--- src/rtl/serial_pkg.sv ---
// Shared serial-link types: FSM state encoding and default word width.
// Imported by the PISO transmitter and the downstream SISO stage.
package serial_pkg;

  localparam int DEF_WIDTH = 4;

  typedef enum logic [1:0] {
    IDLE,
    SHIFT,
    GAP
  } state_e;

endpackage

--- src/rtl/piso_serializer_if.sv ---
// Parallel-in handshake plus serial-out bundle for piso_serializer.
// The slave modport is the serializer; master is whoever feeds it.
interface piso_serializer_if
  import serial_pkg::*;
#(
  parameter int WIDTH = DEF_WIDTH
);

  logic [WIDTH-1:0] din;
  logic             din_valid;
  logic             din_ready;
  logic             sout;
  logic             sout_valid;
  logic             busy;
  logic             done;

  modport master (
    output din,
    output din_valid,
    input  din_ready,
    input  sout,
    input  sout_valid,
    input  busy,
    input  done
  );

  modport slave (
    input  din,
    input  din_valid,
    output din_ready,
    output sout,
    output sout_valid,
    output busy,
    output done
  );

endinterface

--- src/rtl/piso_serializer.sv ---
// Parallel-in serial-out transmitter with optional inter-word gap.
// Every output is a flop, so nothing combinational reaches din/din_valid.
module piso_serializer
  import serial_pkg::*;
#(
  parameter int WIDTH      = DEF_WIDTH,
  parameter bit MSB_FIRST  = 1'b0,
  parameter int GAP_CYCLES = 0,
  parameter bit IDLE_LEVEL = 1'b0
) (
  input  logic             clk,
  input  logic             rst,
  piso_serializer_if.slave bus
);

  localparam int CW = $clog2(WIDTH);
  localparam int OB = MSB_FIRST ? WIDTH - 1 : 0;
  localparam logic [CW-1:0] BLAST = CW'(WIDTH - 1);
  localparam logic [3:0] GLOAD =
    (GAP_CYCLES > 0) ? 4'(GAP_CYCLES - 1) : 4'd0;

  state_e           state_q, state_d;
  logic [WIDTH-1:0] sr_q, sr_d;
  logic [CW-1:0]    bcnt_q, bcnt_d;
  logic [3:0]       gcnt_q, gcnt_d;

  logic sout_q, sout_d;
  logic sv_q, sv_d;
  logic busy_q, busy_d;
  logic done_q, done_d;
  logic rdy_q, rdy_d;
  logic accept;

  always_comb begin
    state_d = state_q;
    sr_d    = sr_q;
    bcnt_d  = bcnt_q;
    gcnt_d  = gcnt_q;
    accept  = bus.din_valid && rdy_q;

    unique case (state_q)
      IDLE: ;
      SHIFT: begin
        if (MSB_FIRST) sr_d = sr_q << 1;
        else           sr_d = sr_q >> 1;
        bcnt_d = bcnt_q - CW'(1);
        if (bcnt_q == '0) begin
          if (GAP_CYCLES > 0) begin
            state_d = GAP;
            gcnt_d  = GLOAD;
          end else begin
            state_d = IDLE;
          end
        end
      end
      GAP: begin
        gcnt_d = gcnt_q - 4'd1;
        if (gcnt_q == 4'd0) state_d = IDLE;
      end
      default: state_d = IDLE;
    endcase

    // A handshake overrides the last-bit exit, giving back-to-back words
    if (accept) begin
      sr_d    = bus.din;
      bcnt_d  = BLAST;
      state_d = SHIFT;
    end

    sv_d   = (state_d == SHIFT);
    sout_d = sv_d ? sr_d[OB] : IDLE_LEVEL;
    busy_d = (state_d != IDLE);
    done_d = sv_d && (bcnt_d == '0);
    rdy_d  = (state_d == IDLE) ||
             ((GAP_CYCLES == 0) && done_d);
  end

  always_ff @(posedge clk or negedge rst) begin
    if (!rst) begin
      state_q <= IDLE;
      sr_q    <= '0;
      bcnt_q  <= '0;
      gcnt_q  <= '0;
      sout_q  <= IDLE_LEVEL;
      sv_q    <= 1'b0;
      busy_q  <= 1'b0;
      done_q  <= 1'b0;
      rdy_q   <= 1'b0;
    end else begin
      state_q <= state_d;
      sr_q    <= sr_d;
      bcnt_q  <= bcnt_d;
      gcnt_q  <= gcnt_d;
      sout_q  <= sout_d;
      sv_q    <= sv_d;
      busy_q  <= busy_d;
      done_q  <= done_d;
      rdy_q   <= rdy_d;
    end
  end

  assign bus.din_ready  = rdy_q;
  assign bus.sout       = sout_q;
  assign bus.sout_valid = sv_q;
  assign bus.busy       = busy_q;
  assign bus.done       = done_q;

endmodule

--- src/flat_wrapper.sv ---
// flat-port wrapper written by rule: the top's interface ports become plain ports
module piso_serializer_flat import serial_pkg::*;
#(
  parameter int WIDTH      = DEF_WIDTH,
  parameter bit MSB_FIRST  = 1'b0,
  parameter int GAP_CYCLES = 0,
  parameter bit IDLE_LEVEL = 1'b0
)
  (clk, rst, bus_din, bus_din_valid, bus_din_ready, bus_sout, bus_sout_valid, bus_busy, bus_done);
  piso_serializer_if #(.WIDTH(WIDTH)) bus_i ();
  input  logic clk;
  input  logic rst;
  input wire logic [$bits(bus_i.din)-1:0] bus_din;
  input wire logic [$bits(bus_i.din_valid)-1:0] bus_din_valid;
  output wire logic [$bits(bus_i.din_ready)-1:0] bus_din_ready;
  output wire logic [$bits(bus_i.sout)-1:0] bus_sout;
  output wire logic [$bits(bus_i.sout_valid)-1:0] bus_sout_valid;
  output wire logic [$bits(bus_i.busy)-1:0] bus_busy;
  output wire logic [$bits(bus_i.done)-1:0] bus_done;
  assign bus_i.din = bus_din;
  assign bus_i.din_valid = bus_din_valid;
  assign bus_din_ready = bus_i.din_ready;
  assign bus_sout = bus_i.sout;
  assign bus_sout_valid = bus_i.sout_valid;
  assign bus_busy = bus_i.busy;
  assign bus_done = bus_i.done;
  piso_serializer #(.WIDTH(WIDTH), .MSB_FIRST(MSB_FIRST), .GAP_CYCLES(GAP_CYCLES), .IDLE_LEVEL(IDLE_LEVEL)) u_core (.clk(clk), .rst(rst), .bus(bus_i));
endmodule
--- config.mk ---
export PLATFORM = asap7
export DESIGN_NAME = piso_serializer_flat
export DESIGN_NICKNAME = d
export VERILOG_FILES = /design/src/rtl/serial_pkg.sv /design/src/rtl/piso_serializer_if.sv /design/src/rtl/piso_serializer.sv /design/src/flat_wrapper.sv
export SDC_FILE = /design/constraint.sdc
export NUM_CORES = 1
export LEC_CHECK = 0
export BUFFER_PORTS_ARGS = -buffer_cell BUFx2_ASAP7_75t_R
export CORE_MARGIN = 2.5
export CORE_UTILIZATION = 49
export CORNER = WC
export DETAILED_ROUTE_END_ITERATION = 16
export PLACE_DENSITY = 0.81
export RECOVER_POWER = 50
export SKIP_CTS_REPAIR_TIMING = 1
export SLEW_MARGIN = 15
export SYNTH_ARGS = -nofsm -noshare
export SYNTH_HDL_FRONTEND = slang
export SYNTH_SLANG_ARGS = --single-unit
--- constraint.sdc ---
# times in ps, capacitances in fF
create_clock -name clk -period 630 [get_ports clk]
set_input_delay 126 -clock clk [delete_from_list [all_inputs] [get_ports clk]]
set_output_delay 126 -clock clk [all_outputs]
set_load 1 [all_outputs]
==> results.cfg, run 1 <==
[outcome]
status = complete, no violations

[timing]
setup_violations = 0
fin_crit_ps = 456.9
rsz0062_at_grt = false
timing.fmax_mhz = 2189
worstMarginPinSlew_ps = 132.4
drv_slew = 0
finClkSkew_ps = 5.434
post-route-period-util_pct = 72.52
fin_tns_setup_ps = 0
relSlewSlack_pct = 58.63
hold_viol = 0

[setup_path]
cp_data_required_time_ps = 504
path_cells = INVx1 -> BUFx2
start_kind = register
critPathMaxStageDelay_ps = 139
cp_max_fo = 10
arrival_ps = 331
crit_type = register to output pin
endpoint_kind = output pin
cpMaxStageDelayCell = DFFASRHQNx1

[floorplan]
initial_utilization_pct = 52.28
pin_count = 12
rows = 17
die-area_sq_um = 97.04
die_w_microns = 9.851
core_sq_um = 22.06
die_h_microns = 9.851

[synthesis]
netlist_top_cells_area = DFFASRHQNx1 49%, AO31x2 6.1%, AND3x1 3.8%
yosys.cell_count.top_type = DFFASRHQNx1
netlist_instances = 73
synth_common_cells = 15 x DFFASRHQNx1, 10 x INVx1, 5 x AND3x1, 5 x AO21x1, 5 x OR3x1
synth_comb_area_leader = compound AO/OA/AOI/OAI gates
avgSynthCellArea_sq_um = 0.1580
synth-adder-area-share_pct = 0
yosys.area.top_type = DFFASRHQNx1
synth_warnings = 1
synth_compound_gate_area_share_pct = 16.06
netlist_area_sq_um = 11.53
ys_types = 27
synthSimpleGateAreaFrac_pct = 15.04
synth_flop_cell = DFFASRHQNx1
synth-xor-area-share_pct = 5.815
synth-seq-cells = 15
synth_top_area_share_pct = 49.30
async_flop_share_pct = 100.0
ys_seq_area_share_pct = 49.30

[placed_design]
globalplace.congestion = 0.4554
dp_hpwl_microns = 148.2
io_buffers = 11
placed_cell_area_sq_um = 13.09

[clock_tree]
cts.clk_slew.worst_paths_ps = 42
clock-root-buffer = BUFx2
cts_buffers = 3
tritoncts = built
clock_sinks = 15
clock_path_buffers = 2
htreeDepth = 1
clk_latency_ps = 63

[detailed_routing]
routed_wl_microns = 178
via_per_inst = 5.450
m4WireLength_microns = 11
drtIter0Drc = 6
ant_nets = 0
wl_m3_microns = 86
dr.pass1.iters = 3
wl_per_cell_microns = 1.380
wl_m2_microns = 63
drc = 0
vias = 703

[finish]
design_area_sq_um = 13.46
num-fill-cells = 110
layout-drive-gt1-share_pct = 27.37
seqCellArea_sq_um = 5.686
syn2layout_area_growth_pct = 16.69
fin_nets = 103
multi_input_area_sq_um = 4.257
num_antenna_cells = 0

[global_route]
grt_pass1_vias = 656
grt_max_degree = 16
grtUsageTotal_pct = 2.409
grt_pass1_wl_microns = 300
grt_overflow = 0

[hold_path]
hold_path.class = input port to async pin

[power_and_ir_drop]
powerDensity_mw_per_mm2 = 6213
seqPwrFrac_pct = 41.8
vdd_drop_max_mv = 2.453
intPower_uw = 55.99
power_switching_share_pct = 32.90
switchingPower_uw = 27.51
pwr-share-clk_pct = 19.1
p_leak_uw = 0.1152
pwr-share-comb_pct = 39.1

[job]
maxCapViolations = 0
[logic make-up after synthesis]
group | after synthesis
AOI/OAI and AO/OA | 14
and+or+nand+nor | 19
xor gates and xnor gates | 4
buffers and inverters | 20
DFF | 15
other | 1
[per-layer routing]
layer | track usage [%] | part of all wire [%]
M2 | 4.599 | 35
M3 | 4.603 | 48
M4 | 0.6582 | 6.2
M5 | 1.954 | 9.0
M6 | 0 | 0
M7 | 0 | 0
[placed cells by master (no fill, tap or decap), types with 3 or more instances in the layout]
| master | n |
|---|---|
| DFFASRHQNx1 | 15 |
| TIEHIx1 | 15 |
| BUFx2 | 14 |
| INVx1 | 11 |
| OR3x1 | 5 |
| AO21x1 | 5 |
| AND3x1 | 5 |
| AO32x1 | 3 |
| AO31x2 | 3 |
[power by group through the flow]
stage | combinational (uW) | clock [uW] | sequential (uW)
6_report | 32.7 | 15.9 | 35.0
3_3_place_gp | 33.1 | 0 | 36.0
2_1_floorplan | 30.9 | 0 | 34.5
5_1_grt | 34.7 | 17.2 | 35.4
3_5_place_dp | 33.4 | 0 | 36.2
4_1_cts | 33.4 | 16.3 | 35.6
[worst max-delay path, delay by kind of cell, from the launching register on]
kind	cells	cell delay [ps]
buf+inv	2	128
flops	1	139
[layout make-up]
type                       instances  area share, %
clock buffer                       4          3.142
inverter                          13          4.767
multi-input combinational         37          31.64
sequential                        15          42.25
tap                               34          7.367
tie                               15          4.875
timing repair buffer              11          5.959
[sequential cells by signal, indices dropped and copies added, names as in the netlist]
signal	flops
u_core.gcnt_q	4
u_core.state_q	1
u_core.bus.din_ready	1
u_core.bcnt_q	2
u_core.bus.sout	1
u_core.bus.sout_valid	1
u_core.bus.busy	1
u_core.bus.done	1
u_core.sr_q	3
[through the flow]
stage	power, uW	worst slack [ps]	instances	utilization (%)	hold slack, ps
3_3_place_gp	69.06	297.7	125	59.35	90.75
5_1_grt	87.36	156.2	129	61.00	60.40
6_report	83.62	173.1	129	61.00	62.45
3_5_place_dp	69.60	293.9	125	59.35	92.29
2_1_floorplan	65.37	332.6	87	-	86.34
4_1_cts	85.28	212.7	129	61.27	61.58
[path summary, 6_finish.rpt]
| path | start | endpoint | slack (ps) | cells after the start |
|---|---|---|---|---|
| setup / recovery | u_core.bus.sout_valid$_DFF_PN0_ | bus_sout_valid | 173 | 2 |
| hold / removal | rst | u_core.gcnt_q[3]$_DFFE_PN0P_ | 62 | 1 |
| setup reg to reg | u_core.bus.sout_valid$_DFF_PN0_ | u_core.bus.sout$_DFF_PN0_ | 291 | 3 |
| hold reg to reg | u_core.gcnt_q[2]$_DFFE_PN0P_ | u_core.gcnt_q[2]$_DFFE_PN0P_ | 90 | 1 |
| max in group asynchronous | rst | u_core.sr_q[3]$_DFFE_PN0P_ | 537 | 1 |
| min in group clk | bus_din[0] | u_core.bus.sout$_DFF_PN0_ | 85 | 2 |
(Power assumes the default switching activity.)
==> inputs of run 2 (changes only) <==
==> constraint.sdc (replaced) <==
# times in ps, capacitances in fF
create_clock -name clk -period 450 [get_ports clk]
set_input_delay 90 -clock clk [delete_from_list [all_inputs] [get_ports clk]]
set_output_delay 90 -clock clk [all_outputs]
set_load 1 [all_outputs]
==> results.cfg, run 2 (same netlist as run 1, synthesis figures left out) <==
[setup_path]
start_kind = register
crit_type = register to output pin
cp_max_fo = 10
r2r_start = u_core.state_q[1]$_DFF_PN0_
reg2reg_depth = 3
cp_data_required_time_ps = 360
rrSetupSlack_ps = 138
arrival_ps = 291
endpoint_kind = output pin
rr_endpoint = u_core.gcnt_q[3]$_DFFE_PN0P_

[clock_tree]
clock_sinks = 15
clk_latency_ps = 64
htreeDepth = 1
cts.clk_slew.worst_paths_ps = 42
clock-root-buffer = BUFx2
clock_path_buffers = 2
cts_buffers = 3
tritoncts = built

[timing]
fin_crit_ps = 381.0
relSlewSlack_pct = 56.81
fin_tns_setup_ps = 0
drv_slew = 0
finClkSkew_ps = 4.895
rsz0062_at_grt = false
post-route-period-util_pct = 84.66
timing.fmax_mhz = 2625
setup_violations = 0
worstMarginPinSlew_ps = 138.2
hold_viol = 0
whs_ps = 25.69

[detailed_routing]
drc = 0
vias = 683
routed_wl_microns = 179
wl_m2_microns = 65
wl_per_cell_microns = 1.388
via_per_inst = 5.295
wl_m3_microns = 88
drtIter0Drc = 19
dr.pass1.iters = 2
ant_nets = 0
m4WireLength_microns = 7

[placed_design]
globalplace.congestion = 0.4532
dp_cells = 125
io_buffers = 11
dp_hpwl_microns = 142.4

[power_and_ir_drop]
seqPwrFrac_pct = 42.1
powerDensity_mw_per_mm2 = 8759
p_leak_uw = 0.1165
intPower_uw = 78.91
switchingPower_uw = 39.36
power_switching_share_pct = 33.25
vdd_drop_max_mv = 2.913
pwr-share-comb_pct = 38.9
pwr-share-clk_pct = 19.0

[finish]
fin_nets = 103
final_cell_count_no_fill = 129
layout_common_cells = 15 x DFFASRHQNx1, 15 x TIEHIx1, 14 x BUFx2, 10 x INVx1
regMostFlops = u_core.gcnt_q
layout-drive-gt1-share_pct = 28.42
largest_reg_flops = 4
syn2layout_area_growth_pct = 17.19
num_antenna_cells = 0
num-fill-cells = 117
largestRegisters = u_core.gcnt_q: 4 flops, u_core.sr_q: 3 flops, u_core.bcnt_q: 2 flops

[global_route]
grt_pass1_vias = 643
grt_pass1_wl_microns = 288
grtUsageTotal_pct = 2.408
grt_overflow = 0
grt_max_degree = 16

[floorplan]
die-area_sq_um = 97.04
rows = 17
initial_utilization_pct = 52.28
die_w_microns = 9.851
die_h_microns = 9.851
pin_count = 12
core_sq_um = 22.06

[outcome]
status = complete, no violations

[job]
maxCapViolations = 0

[hold_path]
hold_path.class = input port to async pin
-- run 2: cell count changes in the layout (fill, tap and decap cells not counted) --
cell   delta
INVx5     +1
INVx1     -1
-- run 2: layout make-up --
cell class	count	area, sq um	area share, %
inverters	13	0.6998	5.178
repair buffers	11	0.8019	5.933
flip-flops and latches	15	5.686	42.07
multi-input cells	37	4.257	31.50
clock buffers	4	0.4228	3.128
well taps	34	0.9914	7.335
tie cells	15	0.6561	4.854
-- run 2: power by group through the flow --
| stage | Clock, uW | Sequential [uW] | Combinational [uW] |
|---|---|---|---|
| finish | 22.5 | 49.8 | 46.1 |
| floorplan | 0 | 48.3 | 43.2 |
| global placement | 0 | 50.4 | 46.3 |
| CTS | 22.9 | 50.0 | 46.7 |
| detailed placement | 0 | 50.8 | 46.5 |
| global route | 24.5 | 50.7 | 48.8 |
-- run 2: through the flow --
step | total power (uW) | utilization, % | setup slack [ps] | instance area [sq um]
finish | 118.4 | 61.27 | 69.03 | 13.52
global route | 123.9 | 61.27 | 57.34 | 13.52
CTS | 119.5 | 61.27 | 67.62 | 13.52
detailed placement | 97.30 | 59.35 | 142.4 | 13.09
global placement | 96.75 | 59.35 | 146.3 | 13.09
floorplan | 91.48 | - | 164.5 | 12.15
-- run 2: how the worst max path moves through the flow --
stage	from	endpoint	slack, ps	depth (start not counted)
global route	u_core.bus.sout_valid$_DFF_PN0_	bus_sout_valid	57	2
detailed placement	u_core.state_q[1]$_DFF_PN0_	u_core.gcnt_q[3]$_DFFE_PN0P_	142	3
global placement	u_core.state_q[1]$_DFF_PN0_	u_core.gcnt_q[3]$_DFFE_PN0P_	146	3
CTS	u_core.bus.sout_valid$_DFF_PN0_	bus_sout_valid	68	2
floorplan	u_core.state_q[1]$_DFF_PN0_	u_core.gcnt_q[2]$_DFFE_PN0P_	165	5
finish	u_core.bus.sout_valid$_DFF_PN0_	bus_sout_valid	69	2
-- run 2: worst max-delay path: stages (launching register included) --
cell,delay (ps)
DFFASRHQNx1,150
INVx5,37
BUFx2,38
-- run 2: metal layers --
metal | GRT usage [%] | vias to the layer above | share of wire (%)
M1 | - | 267 | -
M2 | 4.521 | 377 | 36
M3 | 4.294 | 28 | 49
M4 | 0.6170 | 11 | 3.9
M5 | 2.495 | 0 | 10
M6 | 0 | 0 | 0
M7 | 0 | - | 0
==> inputs of run 3 (changes only) <==
==> constraint.sdc (replaced) <==
# times in ps, capacitances in fF
create_clock -name clk -period 397 [get_ports clk]
set_input_delay 79.4 -clock clk [delete_from_list [all_inputs] [get_ports clk]]
set_output_delay 79.4 -clock clk [all_outputs]
set_load 1 [all_outputs]
==> results.cfg, run 3 (same netlist as run 1, synthesis figures left out) <==
[global_route]
grt_overflow = 0
grt_pass1_vias = 639
grt_pass1_wl_microns = 315
grt_max_degree = 16
grtUsageTotal_pct = 2.549

[power_and_ir_drop]
p_leak_uw = 0.1165
finalPower_uw = 134.9
powerDensity_mw_per_mm2 = 9981
vdd_drop_max_mv = 4.257

[setup_path]
arrival_ps = 291
start_kind = register
rr_endpoint = u_core.gcnt_q[3]$_DFFE_PN0P_
cp_max_fo = 10
r2r_start = u_core.state_q[1]$_DFF_PN0_
endpoint_kind = output pin
reg2reg_depth = 3
cp_data_required_time_ps = 318
crit_type = register to output pin
rrSetupSlack_ps = 85

[floorplan]
die_w_microns = 9.851
rows = 17
pin_count = 12
die_h_microns = 9.851
initial_utilization_pct = 52.28
die-area_sq_um = 97.04
core_sq_um = 22.06

[finish]
fin_nets = 103
regMostFlops = u_core.gcnt_q
syn2layout_area_growth_pct = 17.19
largestRegisters = u_core.gcnt_q: 4 flops, u_core.sr_q: 3 flops, u_core.bcnt_q: 2 flops
num-fill-cells = 122
num_antenna_cells = 0
layout-drive-gt1-share_pct = 28.42
largest_reg_flops = 4
final_util_pct = 61.27
layout_common_cells = 15 x DFFASRHQNx1, 15 x TIEHIx1, 14 x BUFx2, 10 x INVx1

[detailed_routing]
via_per_inst = 5.395
vias = 696
wl_per_cell_microns = 1.465
ant_nets = 0
routed_wl_microns = 189
drtIter0Drc = 16
dr.pass1.iters = 2
drc = 0

[timing]
fin_crit_ps = 370.7
post-route-period-util_pct = 93.38
rsz0062_at_grt = false
hold_viol = 0
relSlewSlack_pct = 57.47
timing.fmax_mhz = 2698
drv_slew = 0
whs_ps = 14.84
setup_violations = 0
finClkSkew_ps = 5.164
fin_tns_setup_ps = 0
worstMarginPinSlew_ps = 136.1

[clock_tree]
clk_latency_ps = 64
cts_buffers = 3
htreeDepth = 1
cts.clk_slew.worst_paths_ps = 42
clock_path_buffers = 2
clock_sinks = 15
clock-root-buffer = BUFx2
tritoncts = built

[placed_design]
dp_hpwl_microns = 153.3
globalplace.congestion = 0.4552
io_buffers = 11

[outcome]
status = complete, no violations

[hold_path]
hold_path.class = input port to async pin

[job]
maxCapViolations = 0
## run 3: cell counts in the layout (fill, tap and decap cells not counted)
Identical to the previous run, type by type.
## run 3: stage by stage
step           instances  worst slack [ps]  instance area [sq um]
2_1_floorplan         87             111.5                  12.15
3_3_place_gp         125             93.30                  13.09
3_5_place_dp         125             87.78                  13.09
4_1_cts              129             26.83                  13.52
5_1_grt              129             14.16                  13.52
6_report             129             26.30                  13.52
## run 3: layout make-up
class | instances | area (sq um) | share of cell area [%]
well taps | 34 | 0.9914 | 7.335
tie cells | 15 | 0.6561 | 4.854
inverters | 13 | 0.6998 | 5.178
flip-flops and latches | 15 | 5.686 | 42.07
repair buffers | 11 | 0.8019 | 5.933
multi-input cells | 37 | 4.257 | 31.50
clock buffers | 4 | 0.4228 | 3.128
## run 3: how the worst max path moves through the flow
stage / from / end / slack (ps)
final: u_core.bus.sout_valid$_DFF_PN0_ / bus_sout_valid / 26
after global routing: u_core.bus.sout_valid$_DFF_PN0_ / bus_sout_valid / 14
after CTS: u_core.bus.sout_valid$_DFF_PN0_ / bus_sout_valid / 27
after detailed placement: u_core.state_q[1]$_DFF_PN0_ / u_core.gcnt_q[3]$_DFFE_PN0P_ / 88
after global placement: u_core.state_q[1]$_DFF_PN0_ / u_core.gcnt_q[3]$_DFFE_PN0P_ / 93
after floorplan: u_core.state_q[1]$_DFF_PN0_ / u_core.gcnt_q[2]$_DFFE_PN0P_ / 112
## run 3: routing by layer
| metal | global-route usage, % | vias up | wire length, microns |
|---|---|---|---|
| M1 | - | 267 | - |
| M2 | 4.984 | 383 | 63 |
| M3 | 4.819 | 35 | 98 |
| M4 | 0.4936 | 11 | 9 |
| M5 | 2.204 | 0 | 17 |
| M6 | 0 | 0 | 0 |
| M7 | 0 | - | 0 |
## run 3: critical path: stages (launching register included)
cell	delay, ps
DFFASRHQNx1	150
INVx5	37
BUFx2	39
## run 3: power breakdown
part	internal, uW	switching, uW
Combinational	28.2	24.6
Sequential	46.9	9.62
Clock	14.3	11.1
Total	89.4	45.3
